**src/rtl/rf_pkg.sv**
```systemverilog
// rf_pkg: shared widths, writeback source encoding and request record for the register-file writeback slice
package rf_pkg;
   localparam int XLEN     = 32;
   localparam int NUM_REGS = 32;
   localparam int RADDR_W  = 5;
   typedef enum logic {
      WB_ALU = 1'b0,
      WB_LD  = 1'b1
   } wb_src_t;
   typedef struct packed {
      logic [RADDR_W-1:0] addr;
      logic [XLEN-1:0]    data;
   } wb_req_t;
endpackage

```
**src/rtl/rf_wb_ctrl_if.sv**
```systemverilog
// rf_wb_ctrl_if: writeback request, reservation, operand-busy and register-file write bundle
interface rf_wb_ctrl_if #(
   parameter int XLEN = 32
);
   import rf_pkg::*;
   logic               Alu_Valid;
   logic [RADDR_W-1:0] Alu_Addr;
   logic [XLEN-1:0]    Alu_Data;
   logic               Alu_Ready;
   logic               Ld_Valid;
   logic [RADDR_W-1:0] Ld_Addr;
   logic [XLEN-1:0]    Ld_Data;
   logic               Ld_Ready;
   logic               Rsv_En;
   logic [RADDR_W-1:0] Rsv_Addr;
   logic               Rsv_Stall;
   logic [RADDR_W-1:0] RAddr1_RF;
   logic [RADDR_W-1:0] RAddr2_RF;
   logic               Busy1;
   logic               Busy2;
   logic               WrEn_RF;
   logic [RADDR_W-1:0] WAddr_RF;
   logic [XLEN-1:0]    WD_RF;
   modport master (
      output Alu_Valid, Alu_Addr, Alu_Data, Ld_Valid, Ld_Addr, Ld_Data,
             Rsv_En, Rsv_Addr, RAddr1_RF, RAddr2_RF,
      input  Alu_Ready, Ld_Ready, Rsv_Stall, Busy1, Busy2, WrEn_RF, WAddr_RF, WD_RF
   );
   modport slave (
      input  Alu_Valid, Alu_Addr, Alu_Data, Ld_Valid, Ld_Addr, Ld_Data,
             Rsv_En, Rsv_Addr, RAddr1_RF, RAddr2_RF,
      output Alu_Ready, Ld_Ready, Rsv_Stall, Busy1, Busy2, WrEn_RF, WAddr_RF, WD_RF
   );
endinterface

```
**src/rtl/rf_scoreboard.sv**
```systemverilog
// rf_scoreboard: per-register pending-write counters with reserve/release and two busy lookups; RF_WB_BYPASS_EN releases Busy during the final write
module rf_scoreboard
   import rf_pkg::*;
#(
   parameter int CNT_W = 2
) (
   input  logic               clk,
   input  logic               rst,
   input  logic               rsv_en,
   input  logic [RADDR_W-1:0] rsv_addr,
   input  logic               wr_en,
   input  logic [RADDR_W-1:0] wr_addr,
   input  logic [RADDR_W-1:0] raddr1,
   input  logic [RADDR_W-1:0] raddr2,
   output logic               rsv_stall,
   output logic               busy1,
   output logic               busy2
);
   localparam logic [CNT_W-1:0] CNT_MAX = '1;
   logic [NUM_REGS-1:0][CNT_W-1:0] cnt_q, cnt_d;
   logic rsv_ok, byp1, byp2;
   // saturated counters refuse reservations; a reserve and a release on the same register cancel out
   always_comb begin
      rsv_stall = ~rst & rsv_en & (rsv_addr != '0) & (cnt_q[rsv_addr] == CNT_MAX);
      rsv_ok    = ~rst & rsv_en & (rsv_addr != '0) & (cnt_q[rsv_addr] != CNT_MAX);
      cnt_d     = cnt_q;
      cnt_d[0]  = '0;
      for (int i = 1; i < NUM_REGS; i++)
         cnt_d[i] = (rsv_ok & (rsv_addr == RADDR_W'(i)) & ~(wr_en & (wr_addr == RADDR_W'(i)))) ? cnt_q[i] + CNT_W'(1) :
                    (wr_en & (wr_addr == RADDR_W'(i)) & ~(rsv_ok & (rsv_addr == RADDR_W'(i))) & (cnt_q[i] != '0)) ? cnt_q[i] - CNT_W'(1) :
                    cnt_q[i];
      byp1 = 1'b0;
      byp2 = 1'b0;
`ifdef RF_WB_BYPASS_EN
      byp1 = wr_en & (wr_addr == raddr1) & (cnt_q[raddr1] == CNT_W'(1));
      byp2 = wr_en & (wr_addr == raddr2) & (cnt_q[raddr2] == CNT_W'(1));
`endif
      busy1 = ~rst & (cnt_q[raddr1] != '0) & ~byp1;
      busy2 = ~rst & (cnt_q[raddr2] != '0) & ~byp2;
   end
   // counter state; x0 never accumulates
   always_ff @(posedge clk or posedge rst) begin
      if (rst) cnt_q <= '0;
      else     cnt_q <= cnt_d;
   end
endmodule

```
**src/rtl/rf_wb_ctrl.sv**
```systemverilog
// rf_wb_ctrl: round-robin ALU/load writeback arbiter driving a registered RF write port plus pending-write scoreboard; RF_WB_BYPASS_EN masks Busy on the last outstanding write
module rf_wb_ctrl #(
   parameter int XLEN  = 32,
   parameter int CNT_W = 2
) (
   input logic         clk,
   input logic         rst,
   rf_wb_ctrl_if.slave wb
);
   import rf_pkg::*;
   wb_src_t            last_q, last_d;
   logic               wen_q, wen_d;
   logic [RADDR_W-1:0] waddr_q, waddr_d;
   logic [XLEN-1:0]    wd_q, wd_d;
   logic               gnt_alu, gnt_ld;
   // a lone requester wins; a tie goes to the source not granted last; writes to x0 are consumed silently
   always_comb begin
      gnt_alu = ~rst & wb.Alu_Valid & (~wb.Ld_Valid | (last_q == WB_LD));
      gnt_ld  = ~rst & wb.Ld_Valid & (~wb.Alu_Valid | (last_q == WB_ALU));
      last_d  = gnt_alu ? WB_ALU : gnt_ld ? WB_LD : last_q;
      waddr_d = gnt_alu ? wb.Alu_Addr : gnt_ld ? wb.Ld_Addr : waddr_q;
      wd_d    = gnt_alu ? wb.Alu_Data : gnt_ld ? wb.Ld_Data : wd_q;
      wen_d   = (gnt_alu | gnt_ld) & (waddr_d != '0);
   end
   // pointer and output stage; reset drops any in-flight write
   always_ff @(posedge clk or posedge rst) begin
      if (rst) begin
         last_q  <= WB_LD;
         wen_q   <= 1'b0;
         waddr_q <= '0;
         wd_q    <= '0;
      end else begin
         last_q  <= last_d;
         wen_q   <= wen_d;
         waddr_q <= waddr_d;
         wd_q    <= wd_d;
      end
   end
   assign wb.Alu_Ready = gnt_alu;
   assign wb.Ld_Ready  = gnt_ld;
   assign wb.WrEn_RF   = wen_q;
   assign wb.WAddr_RF  = waddr_q;
   assign wb.WD_RF     = wd_q;
   rf_scoreboard #(.CNT_W(CNT_W)) u_sb (
      .clk       (clk),
      .rst       (rst),
      .rsv_en    (wb.Rsv_En),
      .rsv_addr  (wb.Rsv_Addr),
      .wr_en     (wen_q),
      .wr_addr   (waddr_q),
      .raddr1    (wb.RAddr1_RF),
      .raddr2    (wb.RAddr2_RF),
      .rsv_stall (wb.Rsv_Stall),
      .busy1     (wb.Busy1),
      .busy2     (wb.Busy2)
   );
endmodule

```
**src/flat_wrapper.sv**
```systemverilog
// flat-port wrapper written by rule: the top's interface ports become plain ports
module rf_wb_ctrl_flat import rf_pkg::*;
#(
   parameter int XLEN  = 32,
   parameter int CNT_W = 2
)
  (clk, rst, wb_Alu_Valid, wb_Alu_Addr, wb_Alu_Data, wb_Ld_Valid, wb_Ld_Addr, wb_Ld_Data, wb_Rsv_En, wb_Rsv_Addr, wb_RAddr1_RF, wb_RAddr2_RF, wb_Alu_Ready, wb_Ld_Ready, wb_Rsv_Stall, wb_Busy1, wb_Busy2, wb_WrEn_RF, wb_WAddr_RF, wb_WD_RF);
  rf_wb_ctrl_if #(.XLEN(XLEN)) wb_i ();
  input logic clk;
  input logic rst;
  input wire logic [$bits(wb_i.Alu_Valid)-1:0] wb_Alu_Valid;
  input wire logic [$bits(wb_i.Alu_Addr)-1:0] wb_Alu_Addr;
  input wire logic [$bits(wb_i.Alu_Data)-1:0] wb_Alu_Data;
  input wire logic [$bits(wb_i.Ld_Valid)-1:0] wb_Ld_Valid;
  input wire logic [$bits(wb_i.Ld_Addr)-1:0] wb_Ld_Addr;
  input wire logic [$bits(wb_i.Ld_Data)-1:0] wb_Ld_Data;
  input wire logic [$bits(wb_i.Rsv_En)-1:0] wb_Rsv_En;
  input wire logic [$bits(wb_i.Rsv_Addr)-1:0] wb_Rsv_Addr;
  input wire logic [$bits(wb_i.RAddr1_RF)-1:0] wb_RAddr1_RF;
  input wire logic [$bits(wb_i.RAddr2_RF)-1:0] wb_RAddr2_RF;
  output wire logic [$bits(wb_i.Alu_Ready)-1:0] wb_Alu_Ready;
  output wire logic [$bits(wb_i.Ld_Ready)-1:0] wb_Ld_Ready;
  output wire logic [$bits(wb_i.Rsv_Stall)-1:0] wb_Rsv_Stall;
  output wire logic [$bits(wb_i.Busy1)-1:0] wb_Busy1;
  output wire logic [$bits(wb_i.Busy2)-1:0] wb_Busy2;
  output wire logic [$bits(wb_i.WrEn_RF)-1:0] wb_WrEn_RF;
  output wire logic [$bits(wb_i.WAddr_RF)-1:0] wb_WAddr_RF;
  output wire logic [$bits(wb_i.WD_RF)-1:0] wb_WD_RF;
  assign wb_i.Alu_Valid = wb_Alu_Valid;
  assign wb_i.Alu_Addr = wb_Alu_Addr;
  assign wb_i.Alu_Data = wb_Alu_Data;
  assign wb_i.Ld_Valid = wb_Ld_Valid;
  assign wb_i.Ld_Addr = wb_Ld_Addr;
  assign wb_i.Ld_Data = wb_Ld_Data;
  assign wb_i.Rsv_En = wb_Rsv_En;
  assign wb_i.Rsv_Addr = wb_Rsv_Addr;
  assign wb_i.RAddr1_RF = wb_RAddr1_RF;
  assign wb_i.RAddr2_RF = wb_RAddr2_RF;
  assign wb_Alu_Ready = wb_i.Alu_Ready;
  assign wb_Ld_Ready = wb_i.Ld_Ready;
  assign wb_Rsv_Stall = wb_i.Rsv_Stall;
  assign wb_Busy1 = wb_i.Busy1;
  assign wb_Busy2 = wb_i.Busy2;
  assign wb_WrEn_RF = wb_i.WrEn_RF;
  assign wb_WAddr_RF = wb_i.WAddr_RF;
  assign wb_WD_RF = wb_i.WD_RF;
  rf_wb_ctrl #(.XLEN(XLEN), .CNT_W(CNT_W)) u_core (.clk(clk), .rst(rst), .wb(wb_i));
endmodule
```
**config.mk**
```make
export PLATFORM = asap7
export DESIGN_NAME = rf_wb_ctrl_flat
export DESIGN_NICKNAME = d
export VERILOG_FILES = /design/src/rtl/rf_pkg.sv /design/src/rtl/rf_wb_ctrl_if.sv /design/src/rtl/rf_scoreboard.sv /design/src/rtl/rf_wb_ctrl.sv /design/src/flat_wrapper.sv
export SDC_FILE = /design/constraint.sdc
export NUM_CORES = 1
export LEC_CHECK = 0
export BUFFER_PORTS_ARGS = -buffer_cell BUFx3_ASAP7_75t_R
export CORE_MARGIN = 1.5
export CORE_UTILIZATION = 45
export CORNER = TC
export CTS_CLUSTER_DIAMETER = 40
export DETAILED_ROUTE_END_ITERATION = 10
export PLACE_DENSITY = 0.74
export REMOVE_ABC_BUFFERS = 1
export SYNTH_ARGS = -nofsm -noshare
export SYNTH_HDL_FRONTEND = slang
export SYNTH_SLANG_ARGS = --single-unit
```
**constraint.sdc**
```tcl
# times in ps, capacitances in fF
create_clock -name clk -period 921 [get_ports clk]
set_input_delay 92.1 -clock clk [delete_from_list [all_inputs] [get_ports clk]]
set_output_delay 92.1 -clock clk [all_outputs]
set_load 5 [all_outputs]
```
**Word level (Yosys, flattened, before mapping)**

Index checks and enable logic that the tools add are counted.

- Bits in registers: 101
- Bits of input ports: 94
- Logic and storage cells: 540

- Add/subtract/negate cells: 62
- Magnitude comparators: 3
- Equal/unequal tests: 64
- Multiplexer cells: 74
- Bitwise logic cells: 235
- Reductions and logical operators: 67

Operators by type and width:

| operator | number |
|---|---|
| 1-bit bitwise AND | 166 |
| 5-bit == test, second input constant | 32 |
| 2-bit two-way mux | 65 |
| 2-bit nonzero test | 65 |
| 5-bit by 4-bit == test with 1-bit output, second input constant | 16 |
| 1-bit NOT | 66 |
| 32-bit two-way mux | 2 |
| 2-bit by 1-bit adder with 2-bit output, second input constant | 31 |
| 2-bit by 1-bit subtractor with 2-bit output, second input constant | 31 |
| 5-bit by 3-bit == test with 1-bit output, second input constant | 8 |
| 2-bit binary-select mux with 5-bit select | 3 |
| 5-bit by 2-bit == test with 1-bit output, second input constant | 4 |
| 5-bit by 6-bit less-than comparator with 1-bit output, second input constant | 3 |
| 5-bit by 1-bit == test with 1-bit output, second input constant | 2 |
| 5-bit two-way mux | 2 |
| 5-bit nonzero test | 2 |
| 1-bit OR | 3 |
| 2-bit == test, second input constant | 1 |
| 1-bit two-way mux | 2 |
| 2-bit inequality test, second input constant | 1 |

**Depth between registers and ports, before layout**

Gate-level depths: netlist of run 1.

- Depth after elaboration: 10
- Mapped depth: 11
- Depth with buffers taken out: 8

**Cells and area by module**

From an unflattened synthesis of run 1, not the netlist that was laid out.

- Cells, all modules: 902
- Area, all modules: 113.768 µm²

By module, submodules not included:

| module | times used | cells an instance | area an instance (µm²) |
|---|---|---|---|
| rf_scoreboard | 1 | 714 | 84.506 |
| rf_wb_ctrl | 1 | 188 | 29.262 |

**Worst setup path before layout of run 1**

OpenSTA, ideal clock, no wires.

- Path type: input to register
- From: input rst
- To: register u_core.wen_q, in the netlist u_core.wb.WrEn_RF
- Library setup time: 8.3 ps
- Arrival time: 684.2 ps
- Path slack: 228.4 ps
- Stages on the path: 9
- Buffers on the path: 1
- Path through: INVx1 > OA211x2 > BUFx2 > NAND2x1 > OA211x2 > INVx1 > OA21x2 > OR4x1 > OA21x2

- Longest elaborated chain between the ends: 7
- Elaborated cells between the ends (all ways): 10

Ends and longest elaborated chain:

| element | line | RTL |
|---|---|---|
| start: declaration | flat_wrapper.sv:10 | `input logic rst;` |
| 1-bit NOT | rf_wb_ctrl.sv:19 | `gnt_ld = ~rst & wb.Ld_Valid & (~wb.Alu_Valid \| (last_q == WB_ALU));` |
| 1-bit bitwise AND (2 in a row) | rf_wb_ctrl.sv:19 |  |
| net wb_Ld_Ready | flat_wrapper.sv:22 | `output wire logic [$bits(wb_i.Ld_Ready)-1:0] wb_Ld_Ready;` |
| 5-bit two-way mux (2 in a row) | rf_wb_ctrl.sv:21 | `waddr_d = gnt_alu ? wb.Alu_Addr : gnt_ld ? wb.Ld_Addr : waddr_q;` |
| net u_core.waddr_d[2] | rf_wb_ctrl.sv:13 | `logic [RADDR_W-1:0] waddr_q, waddr_d;` |
| 5-bit nonzero test | rf_wb_ctrl.sv:23 | `wen_d = (gnt_alu \| gnt_ld) & (waddr_d != '0);` |
| 1-bit bitwise AND | rf_wb_ctrl.sv:23 |  |
| net u_core.wen_d | rf_wb_ctrl.sv:12 | `logic wen_q, wen_d;` |
| end signal: assignment | rf_wb_ctrl.sv:34 | `wen_q <= wen_d;` |
| end: declaration | rf_wb_ctrl.sv:12 |  |

The timed path passes the listed nets, and every way through them passes these cells.
A chain may end at the register's enable or synchronous reset.

**Worst setup path in the final report of run 1**

- From: input wb_Rsv_Addr[0]
- To: output wb_Rsv_Stall

- Longest elaborated chain between the ends: 4
- Elaborated cells between the ends (all ways): 6

Ends and longest elaborated chain:

| element | line | RTL |
|---|---|---|
| start: declaration | flat_wrapper.sv:18 | `input wire logic [$bits(wb_i.Rsv_Addr)-1:0] wb_Rsv_Addr;` |
| 2-bit binary-select mux with 5-bit select | rf_scoreboard.sv:24 | `rsv_stall = ~rst & rsv_en & (rsv_addr != '0) & (cnt_q[rsv_addr] == CNT_MAX);` |
| 2-bit two-way mux (implied by the code) | rf_scoreboard.sv:24 |  |
| 2-bit == test | rf_scoreboard.sv:24 |  |
| 1-bit bitwise AND * | rf_scoreboard.sv:24 |  |
| end: declaration | flat_wrapper.sv:23 | `output wire logic [$bits(wb_i.Rsv_Stall)-1:0] wb_Rsv_Stall;` |

Every way passes the cells marked *; elsewhere a longest branch is shown, timed or not. The select of a mux whose other input is x is not followed.

==> results by group, run 1 <==
Outcome
  • Status: complete, no violations

Die
  • Number of I/O pins: 137
  • Rows: 59
  • Die Height: about 19 um
  • Die Span X: roughly 19 um
  • Core area: approximately 260 um^2
  • Initial Util: a little under half
  • Die area: 368 um^2

STA
  • Worst-margin pin slew: between 200 and 250 ps
  • Fin Clk Skew: 6.70 ps
  • Final hold slack: 37.8 ps
  • Final worst-path cycle share: between 50% and 60%
  • Slew Limit Fails: 0
  • Worst relative slew slack: ~37%
  • RSZ-0062 raised after global routing: false
  • Final hold vios: 0
  • # setup viols final: 0
  • Minimum clock period: slightly above 500 ps
  • Max Freq: around 2000 MHz
  • Setup TNS: 0 ps

Yosys
  • Most common cell in the netlist: INVx1
  • Post-synth cell types: 41
  • Post-Syn Instances: ~1,000
  • Synth async-reset ratio: 100%
  • FF+latch count, synth: about 100
  • Cell taking the most area after synthesis: DFFASRHQNx1
  • Top cells by count, synth: INVx1, NAND2x1, DFFASRHQNx1, OA211x2, AND3x1
  • Most used DFF post-synth: DFFASRHQNx1
  • Avg Synthesized Cell Area: around 0.12 um^2
  • Mapped Area: 118 um^2
  • Synth top area cells: DFFASRHQNx1, NAND2x1, OA211x2
  • Seq/Total Area, Yosys: around a third
  • Yosys warnings: 1
  • Yosys top cell area share: approximately 32%

Clocking
  • Num CTS Buffers: 9
  • Root Driver: BUFx4
  • Clk slew on worst S/H paths: about 36 ps
  • Hold_buf cts: 0
  • Clk sinks: about 100
  • Deepest clock path buffer count: 2
  • CTS tree: built
  • Postcts setup bufs: 0
  • CTS resizes: 0
  • Worst-Skew Late Latency: between 70 and 80 ps
  • H-tree depth: 3

Pwr
  • Leak: ~100 nW
  • PD cells: 3380 nW/um^2
  • VDD IR max: 0.00176 V
  • Final Power: between 400 and 500 uW

Place
  • Post-DP HPWL: ~2200 um
  • Port bufs: ~140
  • Final GP Congestion: roughly 0.63

Global route
  • Grt ovf: 0
  • First-pass GRT wire length: 4460 um
  • Total GRT Usage: about a tenth
  • Largest net degree at the start of global routing: around 110
  • Vias in the first global route: between 8k and 9k

Route
  • M4 wire len: 507 um
  • Via/cell ratio: around 7.5
  • Avg WL per Cell: 2.24 um
  • DRC: 0
  • DRT Wirelength: between 2000 and 3000 um
  • TritonRoute pass-1 iters: 4
  • Wire length on M2: about 1100 um
  • Antenna-violating nets left: 0
  • Initial drt markers: approximately 320
  • DR vias: a little under 10k
  • WL M3: roughly 1300 um

Setup path
  • WP data required: between 800 and 900 ps
  • Setup crit start kind: input port
  • R2R depth: 8
  • Flop-to-flop setup slack: slightly above 500 ps
  • Critical path class: in -> out
  • Reg2Reg Launch Point: u_core.u_sb.cnt_q[50]
  • Worst-path fanout max: 68
  • CP Capture Type: primary output
  • Reg2reg end: u_core.u_sb.cnt_q[63]
  • Crit path DAT: about 410 ps

Layout
  • FILL cells: roughly 1.4k
  • Multi-input logic area: roughly 68 um^2
  • Register area: 38.3 um^2
  • Share of cells above drive strength 1: 30.3%
  • Antenna Cells: 0
  • Layout Area Growth over Synthesis: 14.8%
  • Layout Nets: 1,264

Flow run
  • Max cap viols: 0

Min path
  • Worst Hold Depth: 2
  • Hold Crit Start: wb_Alu_Addr[2]
  • Worst Hold Path EP: u_core.wb.WAddr_RF[2]
  • Worst Hold Class: in -> reg
## metal layers
| layer | share of wire [%] | up-vias | GRT usage [%] |
|---|---|---|---|
| M3 | 44 | 728 | 17.0 |
| M6 | 0 | 0 | 0 |
| M2 | 36 | 5272 | 22.4 |
| M1 | - | 3679 | - |
| M7 | 0 | - | 0 |
| M4 | 17 | 56 | 5.13 |
| M5 | 1.9 | 0 | 1.69 |
## registers in the layout, summed over array words and instances, names as in the netlist
register	count
u_core.wb.WrEn_RF	1
u_core.u_sb.cnt_q	62
u_core.wb.WD_RF	32
u_core.wb.WAddr_RF	5
u_core.last_q	1
## placed cells by master (no fill, tap or decap), drive strengths merged, types with 4 or more instances in the layout
cell type,Yosys,routed
AO32,7,7
XNOR2,6,6
AND4,23,23
AOI22,11,11
NOR3,4,4
OR3,47,47
NOR2,18,18
OR2,8,8
OA22,6,6
AND5,8,8
DFFASRHQN,101,101
TIEHI,1,101
OA211,78,78
AO21,53,53
XOR2,7,7
NAND2,105,105
OA33,5,5
BUF,56,149
INV,153,157
AND2,47,47
AOI21,54,54
OAI21,27,27
OR4,23,23
OA21,41,41
AND3,73,73
AO22,4,4
## worst max-delay path, stage by stage
cell and delay [ps]:
BUFx3 82, INVx2 32, AND3x1 38, AO32x1 37, OR4x1 43, AND3x1 23
OA21x2 25, BUFx3 24
## layout make-up
class / instances / share of cell area (%)
repair buffers: 139 / 9.03
tie cells: 101 / 3.26
clock inverters: 6 / 0.840
clock buffers: 10 / 0.733
well taps: 118 / 2.54
multi-input cells: 665 / 50.3
inverters: 153 / 4.99
flip-flops and latches: 101 / 28.3
## metrics by stage
step	instances	cell area (um^2)	util [%]	setup WS, ps
after floorplan	1020	118	-	52.5
after global placement	1277	133	51.8	405
after detailed placement	1277	133	51.8	399
after CTS	1293	135	52.6	422
after global routing	1293	135	52.6	405
final	1293	135	52.6	415
## where the power goes
| part | total, mW | internal (mW) | leakage [nW] | switching [mW] |
|---|---|---|---|---|
| clock network | 0.0764 | 0.0242 | 2.16 | 0.0522 |
| logic | 0.193 | 0.0943 | 80.6 | 0.0991 |
| registers | 0.187 | 0.142 | 17.1 | 0.0455 |
## worst max path at each step
stage                     cells after the start                    end           start  slack [ps]
after CTS                                     8           wb_Rsv_Stall  wb_Rsv_Addr[0]         422
after global placement                        9  u_core.u_sb.cnt_q[50]  wb_Rsv_Addr[0]         405
after floorplan                               4           wb_Alu_Ready             rst          53
after detailed placement                      9  u_core.u_sb.cnt_q[50]  wb_Rsv_Addr[0]         399
after global routing                          8           wb_Rsv_Stall  wb_Rsv_Addr[0]         405
final                                         8           wb_Rsv_Stall  wb_Rsv_Addr[0]         415
## cell families after synthesis
kind of cell	Yosys count	synth area share, %
buf+inv	209	9.77
flops	101	32.5
xor+xnor	13	1.82
other cells	1	0.0371
compound gates	293	28.1
simple gates	359	27.8
(Power assumes the default switching activity.)
==> run 2, diff against run 1 <==
==> constraint.sdc (replaced) <==
# times in ps, capacitances in fF
create_clock -name clk -period 516 [get_ports clk]
set_input_delay 51.6 -clock clk [delete_from_list [all_inputs] [get_ports clk]]
set_output_delay 51.6 -clock clk [all_outputs]
set_load 5 [all_outputs]
==> run 2 against run 1 <==
Via count is 0.39% higher. Non-clock buffer count is 8 higher. Flip-flop and latch count stayed put. Combinational power is 79% higher. Utilization is 0.068 points higher. Critical endpoint unchanged. Sequential power is 82% higher. Highest routed layer is now M6. Critical path type is now reg -> out. Worst hold slack worse by 26 ps.
==> results by group, run 2 (synthesis results as in run 1) <==
Outcome
  • Status: complete, no violations (unchanged)

Route
  • TritonRoute pass-1 iters: 4 (unchanged)
  • WL M3: 1340 um (was 1280 um)
  • Wire length on M2: 1070 um (was 1060 um)
  • Initial drt markers: 370 (was 323)
  • Via/cell ratio: 7.51 (was 7.53)
  • DRC: 0 (unchanged)
  • Avg WL per Cell: 2.27 um (was 2.24 um)
  • DRT Wirelength: 2960 um (was 2900 um)
  • DR vias: 9,773 (was 9,735)
  • M4 wire len: 498 um (was 507 um)
  • Antenna-violating nets left: 0 (unchanged)

Global route
  • Grt ovf: 0 (unchanged)
  • Vias in the first global route: 8,628 (was 8,533)
  • First-pass GRT wire length: 4560 um (was 4460 um)
  • Largest net degree at the start of global routing: 68 (was 106)
  • Total GRT Usage: 9.55% (was 9.37%)

Pwr
  • Final Power: 811 uW (was 457 uW)
  • Leak: 100 nW (was 99.9 nW)
  • VDD IR max: 0.00233 V (was 0.00176 V)
  • PD cells: 5990 nW/um^2 (was 3380 nW/um^2)

Setup path
  • Critical path class: reg -> out (was in -> out)
  • Reg2Reg Launch Point: u_core.u_sb.cnt_q[36] (was u_core.u_sb.cnt_q[50])
  • Worst path slowest cell: DFFASRHQNx1 (was BUFx3)
  • WP data required: 464 ps (was 829 ps)
  • Worst-path fanout max: 6 (was 68)
  • Crit path DAT: 362 ps (was 414 ps)
  • Cell mode on critical path: OA21x2
  • CP peak stage delay: 95 ps (was 82 ps)
  • Setup crit start kind: register (was input port)
  • Flop-to-flop setup slack: 108 ps (was 512 ps)
  • Launch point of the worst path: u_core.u_sb.cnt_q[30] (was wb_Rsv_Addr[0])
  • R2R depth: 8 (unchanged)
  • CP cell instances: NAND2x1 -> OA211x2 -> OA21x2 -> OR4x1 -> AND3x1 -> OA21x2 -> BUFx3 (was BUFx3 -> INVx2 -> AND3x1 -> AO32x1 -> OR4x1 -> AND3x1 -> OA21x2 -> BUFx3)
  • CP Capture Type: primary output (unchanged)
  • Reg2reg end: u_core.u_sb.cnt_q[50] (was u_core.u_sb.cnt_q[63])

Die
  • Initial Util: 45.8% (unchanged)
  • Die Height: 19.2 um (unchanged)
  • Number of I/O pins: 137 (unchanged)
  • Die area: 368 um^2 (unchanged)
  • Die Span X: 19.2 um (unchanged)
  • Core area: 257 um^2 (unchanged)
  • Rows: 59 (unchanged)

Min path
  • Worst Hold Class: in -> async (was in -> reg)

Clocking
  • Clk sinks: 101 (unchanged)
  • CTS resizes: 0 (unchanged)
  • Clk slew on worst S/H paths: 31 ps (was 36 ps)
  • CTS tree: built (unchanged)
  • Postcts setup bufs: 0 (unchanged)
  • Root Driver: BUFx4 (unchanged)
  • Deepest clock path buffer count: 2 (unchanged)
  • H-tree depth: 3 (unchanged)
  • Num CTS Buffers: 9 (unchanged)
  • Worst-Skew Late Latency: 68 ps (was 71 ps)

Layout
  • Largest Register: u_core.u_sb.cnt_q (unchanged)
  • Commonest non-fill, non-tap cells in the layout: INVx1, BUFx3, NAND2x1 (unchanged)
  • Most common cell after layout, fill and taps aside: INVx1 (unchanged)
  • Layout Area Growth over Synthesis: 14.9% (was 14.8%)
  • Multi-input logic area: 68.1 um^2 (unchanged)
  • Register area: 38.3 um^2 (unchanged)
  • Fin util: 52.7% (was 52.6%)
  • Final Cell Area: 136 um^2 (was 135 um^2)
  • Non-Filler Instances: 1,301 (was 1,293)
  • Max reg flops: 62 (unchanged)
  • Share of cells above drive strength 1: 30.8% (was 30.3%)
  • Layout Nets: 1,272 (was 1,264)
  • Antenna Cells: 0 (unchanged)
  • FILL cells: 1,381 (was 1,391)

STA
  • Fin Clk Skew: 5.97 ps (was 6.70 ps)
  • Max Freq: roughly 2400 MHz
  • Setup TNS: 0 ps (unchanged)
  • Final worst-path cycle share: about 80%
  • Final hold vios: 0 (unchanged)
  • Final WS setup: 103 ps (was 415 ps)
  • Worst-margin pin slew: 209 ps (was 202 ps)
  • RSZ-0062 raised after global routing: false (unchanged)
  • Slew Limit Fails: 0 (unchanged)
  • Minimum clock period: 413 ps
  • Worst relative slew slack: 34.7% (was 36.9%)
  • Final hold slack: 11.4 ps (was 37.8 ps)
  • # setup viols final: 0 (unchanged)

Place
  • Placement Cell Area: 134 um^2 (was 133 um^2)
  • Placed insts: 1,280 (was 1,277)
  • Place WS: 71.8 ps (was 399 ps)
  • Post-DP HPWL: 2300 um (was 2230 um)
  • Port bufs: 136 (unchanged)
  • Final GP Congestion: 0.624 (was 0.629)

Flow run
  • Max cap viols: 0 (unchanged)
run 2: worst max path at each step:
| stage | to |
|---|---|
| 6_report | wb_Rsv_Stall |
| 5_1_grt | wb_Busy1 |
| 4_1_cts | wb_Busy1 |
| 3_5_place_dp | u_core.u_sb.cnt_q[50] |
| 3_3_place_gp | u_core.u_sb.cnt_q[50] |
| 2_1_floorplan | u_core.wb.WrEn_RF |
run 2: power by group:
| group | internal, mW | switching [mW] |
|---|---|---|
| clock network | 0.0464 | 0.0788 |
| logic | 0.169 | 0.176 |
| registers | 0.253 | 0.0869 |
run 2: what timing repair did:
action / CTS / global route
hold buffers: 1 / 4
endpoints found under the hold margin: 1 / 4
setup endpoints to repair: 0 / 0
run 2: critical path, delay by kind of cell (launching register included):
family          cells  cell delay, ps
flops               1              95
compound gates      3              86
buf+inv             1              24
simple gates        3              86
run 2: layout make-up:
cell class / count / share of cell area (%)
flip-flops and latches: 101 / 28.3
multi-input cells: 665 / 50.2
clock buffers: 13 / 0.968
repair buffers: 147 / 9.57
inverters: 153 / 4.98
tie cells: 101 / 3.26
well taps: 118 / 2.54
clock inverters: 3 / 0.183
run 2: metal layers:
layer / GRT usage (%) / vias to the layer above / share of wire, %
M7: 0 / - / 0
M6: 0 / 0 / 0.034
M5: 1.64 / 2 / 1.6
M4: 4.99 / 45 / 17
M3: 17.8 / 763 / 45
M2: 22.6 / 5268 / 36
M1: - / 3695 / -
==> run 3, diff against run 2 <==
==> constraint.sdc (replaced) <==
# times in ps, capacitances in fF
create_clock -name clk -period 410 [get_ports clk]
set_input_delay 41 -clock clk [delete_from_list [all_inputs] [get_ports clk]]
set_output_delay 41 -clock clk [all_outputs]
set_load 5 [all_outputs]
==> run 3 against run 2 <==
Highest routed layer is now M5. Sequential power grew 13%. Clock skew decreased by 0.67 ps. Die area stayed put. Worst setup slack got worse by 87 ps. Final area rose by 4.1%. Register-to-register slack got worse by 85 ps. First-iteration DRC count fell by 41%. Via count rose by 3.5%. Non-clock buffer count rose by 59. Flip-flop and latch count is the same. Global-route usage grew 0.11 points.
==> results by group, run 3 (synthesis results as in run 1) <==
Place
  • Placed insts: 1,320 (was 1,280)
  • Place WS: 5.76 ps (was 71.8 ps)
  • Post-DP HPWL: 2350 um (was 2300 um)
  • Placement Cell Area: 137 um^2 (was 134 um^2)
  • Port bufs: 136 (unchanged)
  • Final GP Congestion: 0.614 (was 0.624)

Setup path
  • WP data required: 369 ps (was 464 ps)
  • Worst-path fanout max: 5 (was 6)
  • CP peak stage delay: 69 ps (was 95 ps)
  • Worst path slowest cell: DFFASRHQNx1 (unchanged)
  • CP Buf/Inv Count: 2 (was 1)
  • Critical path class: reg -> out (unchanged)
  • Crit path DAT: 354 ps (was 362 ps)
  • Setup crit start kind: register (unchanged)
  • CP Capture Type: primary output (unchanged)
  • Crit path max-delay family: compound AO/OA/AOI/OAI gates (was flip-flops)
  • CP cell instances: BUFx3 -> AND3x1 -> OR3x1 -> OA211x2 -> OR3x1 -> OA211x2 -> AOI211x1 -> BUFx3 (was NAND2x1 -> OA211x2 -> OA21x2 -> OR4x1 -> AND3x1 -> OA21x2 -> BUFx3)

Clocking
  • Root Driver: BUFx4 (unchanged)
  • Clk sinks: 101 (unchanged)
  • CTS tree: built (unchanged)
  • Deepest clock path buffer count: 2 (unchanged)
  • Num CTS Buffers: 9 (unchanged)
  • H-tree depth: 3 (unchanged)
  • Worst-Skew Late Latency: 69 ps (was 68 ps)
  • CTS resizes: 0 (unchanged)
  • Clk slew on worst S/H paths: 34 ps (was 31 ps)

Global route
  • Grt ovf: 0 (unchanged)
  • Vias in the first global route: 8,650 (was 8,628)
  • First-pass GRT wire length: 4580 um (was 4560 um)
  • Largest net degree at the start of global routing: 59 (was 68)
  • Total GRT Usage: 9.66% (was 9.55%)

STA
  • Max Freq: 2530 MHz
  • Slew Limit Fails: 0 (unchanged)
  • Minimum clock period: approximately 390 ps
  • Final worst-path cycle share: 96.2%
  • Final hold vios: 0 (unchanged)
  • Worst-margin pin slew: 198 ps (was 209 ps)
  • Setup TNS: 0 ps (unchanged)
  • # setup viols final: 0 (unchanged)
  • Final WS setup: 15.4 ps (was 103 ps)
  • Worst relative slew slack: 38.0% (was 34.7%)
  • RSZ-0062 raised after global routing: false (unchanged)
  • Fin Clk Skew: 5.30 ps (was 5.97 ps)
  • Final hold slack: 2.97 ps (was 11.4 ps)

Pwr
  • Final Power: 1.07 mW (was 811 uW)
  • PD cells: 7600 nW/um^2 (was 5990 nW/um^2)
  • VDD IR max: 0.00318 V (was 0.00233 V)
  • Leak: 108 nW (was 100 nW)

Layout
  • Max reg flops: 62 (unchanged)
  • FILL cells: 1,340 (was 1,381)
  • Fin util: 54.8% (was 52.7%)
  • Final Cell Area: 141 um^2 (was 136 um^2)
  • Most common cell after layout, fill and taps aside: BUFx3 (was INVx1)
  • Largest Register: u_core.u_sb.cnt_q (unchanged)
  • Layout Area Growth over Synthesis: 19.6% (was 14.9%)
  • Non-Filler Instances: 1,360 (was 1,301)
  • Commonest non-fill, non-tap cells in the layout: BUFx3, INVx1, NAND2x1 (was INVx1, BUFx3, NAND2x1)
  • Antenna Cells: 0 (unchanged)
  • Layout Nets: 1,331 (was 1,272)
  • Share of cells above drive strength 1: 34.1% (was 30.8%)

Route
  • Via/cell ratio: 7.44 (was 7.51)
  • Avg WL per Cell: 2.23 um (was 2.27 um)
  • Initial drt markers: 218 (was 370)
  • DR vias: 10.1k (was 9,773)
  • DRT Wirelength: 3040 um (was 2960 um)
  • DRC: 0 (unchanged)
  • Antenna-violating nets left: 0 (unchanged)
  • TritonRoute pass-1 iters: 4 (unchanged)

Die
  • Die Span X: 19.2 um (unchanged)
  • Die Height: 19.2 um (unchanged)
  • Die area: 368 um^2 (unchanged)
  • Core area: 257 um^2 (unchanged)
  • Rows: 59 (unchanged)
  • Number of I/O pins: 137 (unchanged)
  • Initial Util: 45.8% (unchanged)

Outcome
  • Status: complete, no violations (unchanged)

Flow run
  • Max cap viols: 0 (unchanged)

Min path
  • Worst Hold Class: in -> reg (was in -> async)
run 3: final cells by class:
| type | instances | area, um^2 | share of cell area (%) |
|---|---|---|---|
| Multi-Input combinational cell | 665 | 68.1 | 48.3 |
| Sequential cell | 101 | 38.3 | 27.1 |
| Inverter | 153 | 6.75 | 4.79 |
| Clock inverter | 5 | 0.904 | 0.641 |
| Clock buffer | 11 | 1.27 | 0.899 |
| Tap cell | 118 | 3.44 | 2.44 |
| Timing Repair Buffer | 206 | 17.9 | 12.7 |
| Tie cell | 101 | 4.42 | 3.13 |
run 3: worst reg2reg max path, stage delays in order (launching register included):
cell and delay (ps):
DFFASRHQNx1 84, NOR2x1 18, AO21x1 24, AO32x1 32, OR4x1 44, AND2x4 36
BUFx3 34, OR4x1 44, OA21x2 23, XOR2x2 32
run 3: repair_timing:
action	4_1_cts	5_1_grt
endpoints found under the setup margin	0	1
hold buffers	7	16
setup buffers	0	1
hold endpoints to repair	23	15
run 3: worst paths after layout:
check | start | end | slack, ps | cells past startpoint
hold / removal | wb_Alu_Data[29] | u_core.wb.WD_RF[29] | 3 | 4
min in group asynchronous | rst | u_core.wb.WD_RF[29] | 5 | 3
setup / recovery | u_core.u_sb.cnt_q[10] | wb_Busy1 | 15 | 8
hold reg to reg | u_core.wb.WD_RF[9] | u_core.wb.WD_RF[9] | 56 | 1
setup reg to reg | u_core.u_sb.cnt_q[2] | u_core.u_sb.cnt_q[10] | 23 | 9
max in group asynchronous | rst | u_core.wb.WD_RF[20] | 272 | 4
run 3: power by group:
part | total, mW | internal (mW) | leakage (nW) | switching (mW)
Sequential | 0.385 | 0.318 | 17.1 | 0.0667
Clock | 0.171 | 0.0634 | 2.14 | 0.108
Combinational | 0.516 | 0.248 | 88.8 | 0.269
run 3: routing by layer:
| metal | wire length, um | vias up | track usage, % |
|---|---|---|---|
| M7 | 0 | - | 0 |
| M6 | 0 | 0 | 0 |
| M5 | 42 | 0 | 1.26 |
| M4 | 473 | 40 | 4.49 |
| M3 | 1410 | 746 | 18.4 |
| M2 | 1110 | 5514 | 23.2 |
| M1 | - | 3813 | - |
